--- src/rtl/serial_pair_packer.sv ---
// Packs a serial bit stream into 2-bit pairs with a frame-end flag, parity and
// a saturating per-frame pair index; odd-length frames are padded with a 0.
module serial_pair_packer #(
    parameter int CNT_W = 8
) (
    input  logic             clk,
    input  logic             rst_n,
    input  logic             in_bit,
    input  logic             in_valid,
    input  logic             in_last,
    output logic             in_ready,
    output logic [1:0]       a,
    output logic             f,
    output logic             g,
    output logic             out_valid,
    input  logic             out_ready,
    output logic [CNT_W-1:0] pair_idx
);

    typedef enum logic [1:0] {
        EMPTY,
        HALF,
        FULL
    } state_t;

    localparam logic [CNT_W-1:0] CNT_MAX = '1;

    state_t           state;
    logic             hi;
    logic             started;
    logic [CNT_W-1:0] cnt;
    logic [CNT_W-1:0] cnt_next;
    logic             in_xfer;
    logic             out_xfer;

    // In FULL the slot frees in the same cycle the pair leaves, so readiness
    // follows out_ready directly; started keeps it low until the first edge
    // after reset release.
    assign in_ready = started && ((state != FULL) || out_ready);
    assign in_xfer  = in_valid && in_ready;
    assign out_xfer = out_valid && out_ready;

    // Count of pairs already delivered in the current frame, as seen by a
    // pair formed this cycle.
    always_comb begin
        cnt_next = cnt;
        if (out_xfer) begin
            if (f) begin
                cnt_next = '0;
            end else if (cnt != CNT_MAX) begin
                cnt_next = cnt + 1'b1;
            end
        end
    end

    // NOTE: state registers use non-blocking assignments so every update in this
    // block sees the pre-edge values, regardless of statement order.
    always_ff @(posedge clk or negedge rst_n) begin
        if (!rst_n) begin
            state     <= EMPTY;
            hi        <= 1'b0;
            started   <= 1'b0;
            cnt       <= '0;
            a         <= 2'b00;
            f         <= 1'b0;
            g         <= 1'b0;
            out_valid <= 1'b0;
            pair_idx  <= '0;
        end else begin
            started <= 1'b1;
            cnt     <= cnt_next;

            if (out_xfer) begin
                state     <= EMPTY;
                out_valid <= 1'b0;
            end

            // An accepted bit in FULL implies out_xfer, so it follows the EMPTY rules.
            if (in_xfer) begin
                if (state == HALF) begin
                    a         <= {hi, in_bit};
                    f         <= in_last;
                    g         <= hi ^ in_bit;
                    pair_idx  <= cnt_next;
                    state     <= FULL;
                    out_valid <= 1'b1;
                end else if (in_last) begin
                    a         <= {in_bit, 1'b0};
                    f         <= 1'b1;
                    g         <= in_bit;
                    pair_idx  <= cnt_next;
                    state     <= FULL;
                    out_valid <= 1'b1;
                end else begin
                    hi    <= in_bit;
                    state <= HALF;
                end
            end
        end
    end

endmodule
--- config.mk ---
export PLATFORM = ihp-sg13g2
export DESIGN_NAME = serial_pair_packer
export DESIGN_NICKNAME = d
export VERILOG_FILES = /design/src/rtl/serial_pair_packer.sv
export SDC_FILE = /design/constraint.sdc
export NUM_CORES = 1
export LEC_CHECK = 0
export BUFFER_PORTS_ARGS = -buffer_cell sg13g2_buf_4
export CAP_MARGIN = 20
export CORE_AREA = 22 22 85 88
export CTS_BUF_LIST = sg13g2_buf_2 sg13g2_buf_4 sg13g2_buf_8
export DETAILED_ROUTE_END_ITERATION = 8
export DIE_AREA = 0 0 107 110
export PLACE_DENSITY = 0.93
export SYNTH_ARGS = -nofsm -noshare
export SYNTH_HDL_FRONTEND = slang
export SYNTH_SLANG_ARGS = --single-unit
export TNS_END_PERCENT = 10
--- constraint.sdc ---
create_clock -name clk -period 2.5 [get_ports clk]
set_input_delay 0.5 -clock clk [delete_from_list [all_inputs] [get_ports clk]]
set_output_delay 0.5 -clock clk [all_outputs]
set_load 0.05 [all_outputs]
--- ihp-sg13g2_excerpts/config.mk ---
# From ihp-sg13g2/config.mk (excerpt)
# The design's config.mk overrides what is set with ?=.
export DONT_USE_CELLS += \
sg13g2_lgcp_1 \
sg13g2_sighold \
sg13g2_slgcp_1 \
sg13g2_dfrbp_2
export MIN_ROUTING_LAYER    ?= Metal2
export MAX_ROUTING_LAYER    ?= Metal5
--- ihp-sg13g2_excerpts/tech.lef ---
# From ihp-sg13g2/lef/sg13g2_tech.lef (excerpt)
LAYER Metal2
  TYPE ROUTING ;
  DIRECTION VERTICAL ;
  PITCH 0.48 ;
  WIDTH 0.20 ;
END Metal2
LAYER Metal3
  TYPE ROUTING ;
  DIRECTION HORIZONTAL ;
  PITCH 0.42 ;
  WIDTH 0.20 ;
END Metal3
LAYER Metal4
  TYPE ROUTING ;
  DIRECTION VERTICAL ;
  PITCH 0.48 ;
  WIDTH 0.20 ;
END Metal4
LAYER Metal5
  TYPE ROUTING ;
  DIRECTION HORIZONTAL ;
  PITCH 0.42 ;
  WIDTH 0.20 ;
END Metal5
# From ihp-sg13g2/lef/sg13g2_stdcell.lef (excerpt)
SITE CoreSite
  CLASS CORE ;
  SIZE 0.48 BY 3.78 ;
END CoreSite
--- ihp-sg13g2_excerpts/setRC.tcl ---
# From ihp-sg13g2/setRC.tcl (excerpt)
# kohm/um and pF/um, for estimates until the routed wires are extracted.
set_layer_rc -layer Metal2 -resistance 2.53519E-03 -capacitance 1.69121E-04
set_layer_rc -layer Metal3 -resistance 1.54329E-03 -capacitance 1.82832E-04
set_layer_rc -layer Metal4 -resistance 6.31424E-04 -capacitance 1.66454E-04
set_layer_rc -layer Metal5 -resistance 6.84051E-04 -capacitance 8.57431E-05
set_wire_rc -signal -resistance 2.07259E-03 -capacitance 1.73072E-04
set_wire_rc -clock -resistance 2.48603E-03 -capacitance 1.44812E-04
--- ihp-sg13g2_excerpts/cells.lib ---
/* An excerpt, not the whole library; the values are those that the flow read. Cells: for some kinds
   of gate, the type with the most instances after synthesis of run 1. Some cells of the worst setup
   path after layout of run 1 are included. Some of that path's arcs have their delay table, in
   full. Of an arc's conditions, only those that set its delay on the path are kept. The other
   tables are samples, cut to their first index points. Other cells, attributes and tables are
   omitted. */
/* ihp-sg13g2/lib/sg13g2_stdcell_typ_1p20V_25C.lib */
library (sg13g2_stdcell_typ_1p20V_25C) {
  delay_model : table_lookup;
  capacitive_load_unit (1,pf);
  leakage_power_unit : "1pW";
  time_unit : "1ns";
  voltage_unit : "1V";
  nom_temperature : 25;
  nom_voltage : 1.2;
  operating_conditions (sg13g2_stdcell_typ_1p20V_25C) {
    process : 1;
    temperature : 25;
    voltage : 1.2;
  }
  lu_table_template (TIMING_DELAY_7x7ds1) {
    variable_1 : input_net_transition;
    variable_2 : total_output_net_capacitance;
  }
  power_lut_template (passive_POWER_7x1ds1) {
    variable_1 : input_transition_time;
  }
  cell (sg13g2_a221oi_1) {
    area : 14.5152;
    pin (Y) {
      direction : "output";
      function : "!((A1*A2)+(B1*B2)+C1)";
      max_capacitance : 0.3;
      timing () {
        related_pin : "A1";
        timing_sense : negative_unate;
        timing_type : combinational;
        when : "(A2 * B1 * !B2 * !C1)";
        cell_rise (TIMING_DELAY_7x7ds1) {
          index_1 ("0.0186, 0.0966, 0.174, 0.3294, 0.6408, 1.263, 2.5074");
          index_2 ("0.001, 0.0234, 0.039, 0.0648, 0.108, 0.18, 0.3");
          values ( \
            "0.10679, 0.30735, 0.444921, 0.671691, 1.05128, 1.68375, 2.7378", \
            "0.135137, 0.3378, 0.475713, 0.703604, 1.08316, 1.71695, 2.77014", \
            "0.154811, 0.360753, 0.498959, 0.72667, 1.1073, 1.73988, 2.79421", \
            "0.183059, 0.401952, 0.541986, 0.770378, 1.15091, 1.784, 2.83895", \
            "0.219355, 0.471195, 0.61993, 0.854234, 1.2376, 1.87153, 2.92674", \
            "0.256057, 0.574737, 0.74316, 0.998888, 1.39894, 2.04265, 3.09675", \
            "0.29415, 0.717137, 0.92849, 1.22462, 1.67253, 2.3567, 3.43885" \
          );
        }
      }
    }
    pin (A1) {
      direction : "input";
      capacitance : 0.00296655;
    }
    pin (A2) {
      direction : "input";
      capacitance : 0.00300247;
    }
    pin (B1) {
      direction : "input";
      capacitance : 0.00292453;
    }
    pin (B2) {
      direction : "input";
      capacitance : 0.00302059;
    }
    pin (C1) {
      direction : "input";
      capacitance : 0.0028559;
    }
  }
  cell (sg13g2_buf_1) {
    area : 7.2576;
    pin (X) {
      direction : "output";
      function : "A";
      max_capacitance : 0.3;
      timing () {
        related_pin : "A";
        timing_sense : positive_unate;
        timing_type : combinational;
        cell_rise (TIMING_DELAY_7x7ds1) {
          index_1 ("0.0186, 0.0966, 0.174, 0.3294, 0.6408, 1.263, 2.5074");
          index_2 ("0.001, 0.0234, 0.039, 0.0648, 0.108, 0.18, 0.3");
          values ( \
            "0.0497009, 0.115315, 0.158891, 0.230819, 0.350969, 0.551218, 0.884669", \
            "0.0829743, 0.149228, 0.192875, 0.26469, 0.385024, 0.585176, 0.91895", \
            "0.103788, 0.170779, 0.214343, 0.286279, 0.406452, 0.606907, 0.940268", \
            "0.132908, 0.202704, 0.246186, 0.317797, 0.437829, 0.63809, 0.971759", \
            "0.172056, 0.249008, 0.292117, 0.363637, 0.483223, 0.683356, 1.01661", \
            "0.224761, 0.315172, 0.358203, 0.429152, 0.5489, 0.747993, 1.08054", \
            "0.295565, 0.406667, 0.45348, 0.525325, 0.64542, 0.845755, 1.1786" \
          );
        }
      }
    }
    pin (A) {
      direction : "input";
      capacitance : 0.00226339;
    }
  }
  cell (sg13g2_dfrbpq_1) {
    area : 48.9888;
    cell_leakage_power : 510.516;
    pin (Q) {
      direction : "output";
      function : "IQ";
      max_capacitance : 0.3;
    }
    pin (CLK) {
      direction : "input";
      capacitance : 0.00276968;
      internal_power () {
        rise_power (passive_POWER_7x1ds1) {
          index_1 ("0.0186, 0.0966, 0.174");
          values ( \
            "0.0110468, 0.0106605, 0.0106869" \
          );
        }
      }
    }
    pin (D) {
      direction : "input";
      capacitance : 0.00141962;
    }
    pin (RESET_B) {
      direction : "input";
      capacitance : 0.00508666;
    }
    ff (IQ,IQN) {
      clear : "RESET_B'";
      clocked_on : "CLK";
      next_state : "D";
    }
  }
  cell (sg13g2_inv_1) {
    area : 5.4432;
    pin (Y) {
      direction : "output";
      function : "!(A)";
      max_capacitance : 0.3;
      timing () {
        related_pin : "A";
        timing_sense : negative_unate;
        timing_type : combinational;
        cell_fall (TIMING_DELAY_7x7ds1) {
          index_1 ("0.0186, 0.0966, 0.174, 0.3294, 0.6408, 1.263, 2.5074");
          index_2 ("0.001, 0.0234, 0.039, 0.0648, 0.108, 0.18, 0.3");
          values ( \
            "0.0198838, 0.0721482, 0.106608, 0.163526, 0.258838, 0.417664, 0.68239", \
            "0.0396842, 0.11785, 0.155482, 0.21366, 0.309006, 0.467732, 0.732414", \
            "0.0504068, 0.151895, 0.196172, 0.259858, 0.357974, 0.517016, 0.781368", \
            "0.0639681, 0.20284, 0.259958, 0.33725, 0.447722, 0.613551, 0.87889", \
            "0.0825663, 0.278092, 0.355484, 0.457674, 0.59548, 0.788178, 1.07181", \
            "0.10692, 0.382434, 0.493138, 0.633677, 0.820791, 1.06594, 1.40599", \
            "0.138582, 0.518518, 0.678865, 0.883179, 1.1421, 1.4823, 1.92415" \
          );
        }
      }
    }
    pin (A) {
      direction : "input";
      capacitance : 0.00286745;
    }
  }
  cell (sg13g2_nor2_1) {
    area : 7.2576;
    cell_leakage_power : 82.9235;
    pin (Y) {
      direction : "output";
      function : "!(A+B)";
      max_capacitance : 0.3;
    }
    pin (A) {
      direction : "input";
      capacitance : 0.00304068;
    }
    pin (B) {
      direction : "input";
      capacitance : 0.00291906;
    }
  }
  cell (sg13g2_o21ai_1) {
    area : 9.072;
    cell_leakage_power : 126.64;
    pin (Y) {
      direction : "output";
      function : "!((A1+A2)*B1)";
      max_capacitance : 0.3;
    }
    pin (A1) {
      direction : "input";
      capacitance : 0.00337155;
    }
    pin (A2) {
      direction : "input";
      capacitance : 0.0033406;
    }
    pin (B1) {
      direction : "input";
      capacitance : 0.00320963;
    }
  }
}
# Use of the excerpt's cells after synthesis of run 1
[synth_cells_by_type]
columns = ["cell", "count", "total_area_um2"]
rows = [
  ["dfrbpq_1", 25, 1224.7],
  ["o21ai_1", 14, 127.0],
  ["nor2_1", 12, 87.1],
  ["inv_1", 10, 54.4],
  ["a221oi_1", 2, 29.0],
  ["buf_1", 1, 7.3],
  ["other types (20)", 58, 653.1],
  ["total", 122, 2182.7],
]

# Cell delays on the worst setup path of the routed design of run 1
# With extracted wires. A load is pins plus wire; the timer also models wire resistance, so a delay can differ from the table's value at that load.
[layout_launch]
path_kind = "input -> register"
input_arrival_ns = 0.5000
[layout_arcs]
columns = ["cell", "arc", "edge_in_out", "input_wire_delay_ns", "input_transition_ns", "fanout", "load_pF", "cell_delay_ns", "out_arrival_ns"]
rows = [
  ["buf_4", "A -> X", "rise -> rise", 0.0001, 0.0002, 7, 0.0298, 0.0842, 0.5843],
  ["inv_1", "A -> Y", "rise -> fall", 0.0004, 0.0443, 3, 0.0128, 0.0582, 0.6430],
  ["a221oi_1", "A1 -> Y", "fall -> rise", 0.0001, 0.0490, 8, 0.0409, 0.4736, 1.1167],
  ["buf_1", "A -> X", "rise -> rise", 0.0006, 0.5568, 8, 0.0351, 0.2686, 1.3860],
  ["mux2_2", "S -> X", "rise -> fall", 0.0003, 0.1510, 1, 0.0034, 0.2124, 1.5987],
]
[layout_capture]
arrival_ns = 1.5987
required_time_ns = 2.5912
slack_ns = 0.9925

==> results.tsv, run 1 <==
stage	metric	value	unit
floorplanning	number of tapcells	0	
clock_network	CTS tree	built	
setup_path	startpoint types	primary input	
floorplanning	Std-Cell Rows	17	
worst_hold_path	Hold Path Class	reg -> reg	
floorplanning	Chip Height	110	um
floorplanning	Initial Util	0.5402	
sta	final slew viol count	0	
routing	vias per cell	6.556	
floorplanning	core area	0.004041	mm2
clock_network	Clock Latency Late Sink	210	ps
final_layout	Finished Core Util	0.6233	
power	switching share of power	0.2554	
setup_path	CP arrival	1600	ps
routing	Routed Antenna Nets	0	
floorplanning	die area	0.01177	mm2
placed_design	GP Congestion	0.5132	
yosys	dominant cell type by area after synthesis	dfrbpq_1	
global_route	Tot GR Track Use	0.04852	
sta	pins over their fanout limit	0	
routing	WL/cell	25.28	um
clock_network	Clock Path Buffers	2	
routing	DRT Metal2 WL	1.931	mm
yosys	sequential fraction of the synthesis area	0.5611	
routing	routed vias	990	
outcome	status	finished clean	
routing	DR iter-0 viols	117	
sta	WHS	306.3	ps
power	cell internal pwr	793.4	uW
clock_network	hold_buf cts	0	
clock_network	CTS clk-pin slew, worst paths	60	ps
routing	drt first pass iters	4	
routing	Post-route DRC	0	
sta	Final TNS setup	0	ps
run	Max-cap violations	0	
yosys	Synth Warn #	1	
setup_path	delay-heaviest family, CP	compound AO/OA/AOI/OAI gates	
power	Power Dens Cells	423.1	mW/mm2
clock_network	Root Buffer	buf_2	
placed_design	DP HPWL	3.074	mm
sta	slew margin rel.	0.7779	
yosys	Syn Std Cell Area	0.002183	mm2
sta	RSZ-0062 raised after global routing	no	
routing	Metal3 Wirelength	1.699	mm
sta	fin crit share	0.6030	
global_route	antenna violations before repair	0	
final_layout	nets@finish	156	
yosys	most frequent cell after synthesis	dfrbpq_1	
setup_path	slowest CP cell	a221oi_1	
clock_network	post-CTS setup buffers	0	
sta	setup violators final	0	
yosys	XOR/XNOR share of the synthesized area	0.006650	
floorplanning	I/O pin total	20	
yosys	largest family of logic cells by synthesized area	simple AND/OR/NAND/NOR gates	
yosys	mux contribution to synthesized area	0.05403	
yosys	Primary FF master, synth	dfrbpq_1	
sta	Fin. Hold Viols	0	
setup_path	CP Max Fanout	8	
power	peak supply drop	3.073	mV
power	sequential share of power	0.644	
setup_path	Worst Setup End Kind	flip-flop	
yosys	synth top area cells	dfrbpq_1 (56%), o21ai_1 (5.8%), mux2_2 (4.6%)	
sta	worst slew pin tran	556.8	ps
setup_path	Worst Path Required	2590	ps
worst_hold_path	hold_sp	pair_idx[3]	
yosys	synth cell count leaders	dfrbpq_1 (25), o21ai_1 (14), nor2_1 (12)	
power	Leak Pwr	107.0	nW
yosys	Post-Syn Nets	128	
setup_path	Worst Path Buf+Inv	3	
placed_design	I/O Buffers	19	
sta	skew final	8.027	ps
setup_path	WS Path Type	in -> reg	
global_route	pin count of the biggest net entering global routing	9	
sta	Tmin final	1507	ps
setup_path	CP max stage delay	470	ps
global_route	total gr overflow	0	
setup_path	reg-to-reg startpoint	state[1]	
power	sw power	272.1	uW
clock_network	H-tree Lvls	2	
yosys	simple logic cell fraction of the synthesized area	0.2095	
clock_network	clock tree sinks	25	
clock_network	post-cts sizing count	0	
yosys	post-synthesis cell count	122	
global_route	number of global-route vias before repair	975	
global_route	first-pass GRT wire length	6.055	mm
setup_path	crit path from	out_ready	
floorplanning	die width	107	um
routing	final wirelength	3.818	mm
yosys	#FFs+latches synth	25	
yosys	post-synth top area share	0.5611	
final_layout	share of layout cells above drive strength 1	0.1921	
routing	DR WL Metal4	181	um
power	Tot Pwr	1.066	mW
sta	Fmax	0.6634	GHz
clock_network	CTS Buf Count	5	
power	clock share of power	0.117	
yosys	complex-gate fraction of the synthesized area	0.1263	
yosys	count of unique library cells instantiated by Yosys	26	
final_layout	Area growth syn-to-layout	15.38	%
final_layout	# diodes	0	
yosys	Synth Area per Inst	17.89	um2
setup_path	CP Cell Sequence	buf_4 -> inv_1 -> a221oi_1 -> buf_1 -> mux2_2	
power	Gate power share	0.239	
==> sequential cells by signal, indices dropped and copies added (netlist names) <==
signal and count:
cnt 8, pair_idx 8, a 2, state 2, f 1, g 1
hi 1, out_valid 1, started 1
==> layout make-up <==
class | count | area (um2)
repair buffers | 23 | 304.8
inverters | 10 | 54.43
multi-input cells | 84 | 865.5
clock inverters | 3 | 16.33
fillers | 214 | 1522
clock buffers | 5 | 45.36
tie cells | 1 | 7.258
flip-flops and latches | 25 | 1225
==> worst register-to-register path: cells and delay by family (launching register included) <==
kind                   cells  stage delay (ps)
flip-flops                 1              230
multiplexers               1              210
AO/OA/AOI/OAI              1              480
buffers and inverters      1              270
AND/OR/NAND/NOR            1              100
==> path summary, 6_finish.rpt <==
kind | endpoint | slack, ps | cells past startpoint
setup reg to reg | pair_idx[0] | 1090 | 4
max in group asynchronous | cnt[6] | 1560 | 3
setup / recovery | pair_idx[0] | 990 | 5
min in group asynchronous | hi | 500 | 1
hold reg to reg | pair_idx[3] | 310 | 2
hold / removal | pair_idx[3] | 310 | 2
==> cell families after synthesis <==
kind of cell	after synthesis
AO/OA/AOI/OAI	27
XOR/XNOR	1
buffers and inverters	12
flip-flops	25
multiplexers	6
other	1
AND/OR/NAND/NOR	50
==> metal layers <==
| metal | global-route usage | up-vias | part of all wire |
|---|---|---|---|
| Metal1 | - | 504 | - |
| Metal5 | 0 | - | 0.0016 |
| Metal4 | 0 | 2 | 0.047 |
| Metal2 | 0.1201 | 445 | 0.51 |
| Metal3 | 0.07834 | 39 | 0.44 |
==> cells in the final DEF, fill, tap and decap left out, drive strengths merged <==
master  netlist  layout
a21oi         5       5
a22oi         1       1
nor2         12      12
xnor2         1       1
nor3          4       4
nor4          2       2
nand3         3       3
and2          4       4
a221oi        2       2
mux2          6       6
nand2         4       4
or3           1       1
buf           2      28
tiehi         1       1
nand2b        6       6
and4          1       1
dfrbpq       25      25
a21o          5       5
or2           2       2
nand4         5       5
inv          10      13
nor2b         3       3
o21ai        14      14
and3          3       3
==> power by group through the flow <==
stage          Sequential [mW]  Clock (mW)  Combinational, mW
4_1_cts                  0.687       0.129              0.257
3_3_place_gp             0.696           0              0.248
6_report                 0.686       0.125              0.254
5_1_grt                  0.692       0.145              0.269
3_5_place_dp             0.698           0              0.256
2_1_floorplan            0.760           0             0.0918
==> per-stage QoR <==
stage               cell area, um2  setup WS (ps)  cells
floorplan                     2183           1139    122
global placement              2457          839.4    143
detailed placement            2457          758.0    143
CTS                           2518          982.7    151
global route                  2518          889.6    151
finish                        2518          992.5    151
Power figures use the tool's default switching activity.
==> inputs of run 2 (changes only) <==
- ABC_AREA: unset -> 1
- CORE_AREA: 22 22 85 88 -> unset
- CORE_MARGIN: unset -> 22
- CORE_UTILIZATION: unset -> 52
- DIE_AREA: 0 0 107 110 -> unset
- PLACE_DENSITY: 0.93 -> 0.91
- clock period: 2.5 -> 1.29 ns (I/O delays scaled with it)
==> results.tsv, run 2 <==
stage	metric	value	unit
worst_hold_path	Hold Path Class	in -> reg	
yosys	dominant cell type by area after synthesis	dfrbpq_1	
final_layout	Top Registers	cnt: 8 flops, pair_idx: 8 flops	
setup_path	r2r endpoint	pair_idx[3]	
routing	Metal3 Wirelength	1.447	mm
routing	routed vias	966	
routing	DR WL Metal4	143	um
final_layout	most frequent cells in the layout	nand2_1 (39), dfrbpq_1 (25), nand2_2 (19), buf_4 (19), inv_1 (14)	
sta	final worst setup slack	101.4	ps
routing	Routed Antenna Nets	0	
power	Power Dens Cells	778.4	mW/mm2
floorplanning	die width	108.7	um
sta	Fmax	0.8413	GHz
setup_path	Worst R2R Setup Slack	100	ps
routing	DRT Metal2 WL	2.009	mm
setup_path	CP arrival	1270	ps
worst_hold_path	hold_sp	out_ready	
yosys	most frequent cell after synthesis	nand2_1	
yosys	post-synthesis cell count	133	
yosys	count of unique library cells instantiated by Yosys	21	
yosys	synth top area cells	dfrbpq_1 (56%), nand2_1 (13%), nand2_2 (9.5%)	
yosys	sequential fraction of the synthesis area	0.5620	
final_layout	share of layout cells above drive strength 1	0.2824	
setup_path	CP Max Fanout	6	
setup_path	Worst Setup End Kind	flip-flop	
routing	final wirelength	3.600	mm
sta	final slew viol count	0	
clock_network	clock tree sinks	25	
final_layout	final non-filler cell total	170	
yosys	complex-gate fraction of the synthesized area	0.05412	
worst_hold_path	Worst Hold Depth	2	
setup_path	FF-to-FF path depth	9	
clock_network	Root Buffer	buf_2	
sta	slew margin rel.	0.9056	
setup_path	Worst Path Required	1370	ps
global_route	antenna violations before repair	0	
routing	Post-route DRC	0	
placed_design	Post-Place Cells	159	
final_layout	design area	0.002575	mm2
clock_network	hold_buf cts	0	
floorplanning	Std-Cell Rows	16	
floorplanning	Initial Util	0.5602	
yosys	synth cell count leaders	nand2_1 (39), dfrbpq_1 (25), nand2_2 (19)	
final_layout	fillers	191	
sta	fin crit share	0.9214	
global_route	first-pass GRT wire length	5.868	mm
yosys	Syn Std Cell Area	0.002179	mm2
clock_network	post-CTS setup buffers	0	
yosys	Primary FF master, synth	dfrbpq_1	
sta	setup violators final	0	
floorplanning	number of tapcells	0	
clock_network	CTS Buf Count	5	
floorplanning	die area	0.01182	mm2
placed_design	Placement Setup Slack	114.0	ps
power	Leak Pwr	99.02	nW
routing	WL/cell	21.18	um
run	Max-cap violations	0	
yosys	XOR/XNOR share of the synthesized area	0.02664	
routing	drt first pass iters	5	
setup_path	reg-to-reg startpoint	cnt[0]	
clock_network	CTS tree	built	
clock_network	H-tree Lvls	2	
yosys	Synth Warn #	1	
sta	Fin. Hold Viols	0	
placed_design	GP Congestion	0.5134	
yosys	#FFs+latches synth	25	
yosys	Post-Syn Nets	139	
sta	pins over their fanout limit	0	
setup_path	WS Path Type	reg -> reg	
worst_hold_path	Hold Path End	out_valid	
outcome	status	finished clean	
final_layout	leading cell type in the layout, fill and taps excluded	nand2_1	
setup_path	startpoint types	flip-flop	
yosys	largest family of logic cells by synthesized area	simple AND/OR/NAND/NOR gates	
sta	Tmin final	1189	ps
sta	worst slew pin tran	236.7	ps
global_route	pin count of the biggest net entering global routing	9	
floorplanning	I/O pin total	20	
yosys	post-synth top area share	0.5620	
placed_design	Placed Instance Area	0.002491	mm2
clock_network	CTS clk-pin slew, worst paths	70	ps
placed_design	I/O Buffers	19	
floorplanning	core area	0.003890	mm2
global_route	total gr overflow	0	
yosys	mux contribution to synthesized area	0.008326	
floorplanning	Chip Height	108.7	um
routing	vias per cell	5.682	
final_layout	# diodes	0	
clock_network	Clock Latency Late Sink	190	ps
clock_network	post-cts sizing count	0	
yosys	simple logic cell fraction of the synthesized area	0.2981	
power	peak supply drop	7.554	mV
routing	DR iter-0 viols	51	
clock_network	Clock Path Buffers	2	
final_layout	nets@finish	175	
yosys	Synth Area per Inst	16.38	um2
sta	skew final	2.857	ps
global_route	Tot GR Track Use	0.04419	
final_layout	Area growth syn-to-layout	18.15	%
placed_design	DP HPWL	2.851	mm
global_route	number of global-route vias before repair	944	
[run 2: changes by cell type in the layout (fill, tap and decap cells not counted), sizes merged, moves of 4 or more]
cell   change
nand2     +54
nor2       -6
mux2       -5
a21o       -5
buf        +8
nand4      -4
[run 2: worst max path at each step]
stage / cells after the start / start / end / slack, ps
5_1_grt: 9 / cnt[0] / pair_idx[3] / -3
2_1_floorplan: 8 / cnt[0] / pair_idx[0] / 170
3_5_place_dp: 9 / cnt[0] / pair_idx[6] / 110
4_1_cts: 9 / cnt[0] / pair_idx[6] / 90
3_3_place_gp: 9 / cnt[0] / pair_idx[6] / 160
6_report: 9 / cnt[0] / pair_idx[3] / 100
[run 2: routing by layer]
layer / GRT usage / part of all wire / vias up
Metal5: 0 / 0 / -
Metal1: - / - / 504
Metal3: 0.06356 / 0.40 / 25
Metal4: 0.001598 / 0.040 / 0
Metal2: 0.1191 / 0.56 / 437
[run 2: power breakdown]
part / total, mW / internal, mW / switching, mW
clock network: 0.235 / 0.0847 / 0.150
registers: 1.30 / 1.24 / 0.0664
logic: 0.468 / 0.178 / 0.290
total: 2.00 / 1.50 / 0.506
[run 2: cell families after synthesis]
family          Yosys count
other cells               1
mux                       1
xor+xnor                  4
simple gates             75
compound gates           13
flops                    25
buf+inv                  14
[run 2: layout make-up]
type | instances | area [um2] | share of cell area
Inverter | 12 | 70.76 | 0.02748
Sequential cell | 25 | 1225 | 0.4757
Clock inverter | 3 | 16.33 | 0.006343
Timing Repair Buffer | 31 | 362.9 | 0.1409
Multi-Input combinational cell | 93 | 847.3 | 0.3291
Tie cell | 1 | 7.258 | 0.002819
Clock buffer | 5 | 45.36 | 0.01762
[run 2: worst max-delay path, stage by stage, from the launching register on]
cell      delay [ps]
dfrbpq_1         240
nand3_1          180
nor3_2           130
nand4_1          110
buf_1            140
nand2_1           60
nand2_1           90
nand2_2           60
nand2_2           50
nand2_2           30
[run 2: through the flow]
step	TNS (ps)	utilization	hold slack, ps	total power [mW]
after global placement	0	0.6404	279.8	1.778
after global routing	-3.292	0.6618	204.7	2.088
after floorplan	0	-	268.0	1.619
final	0	0.6618	217.6	2.004
after detailed placement	0	0.6404	288.9	1.793
after CTS	0	0.6563	216.0	2.016
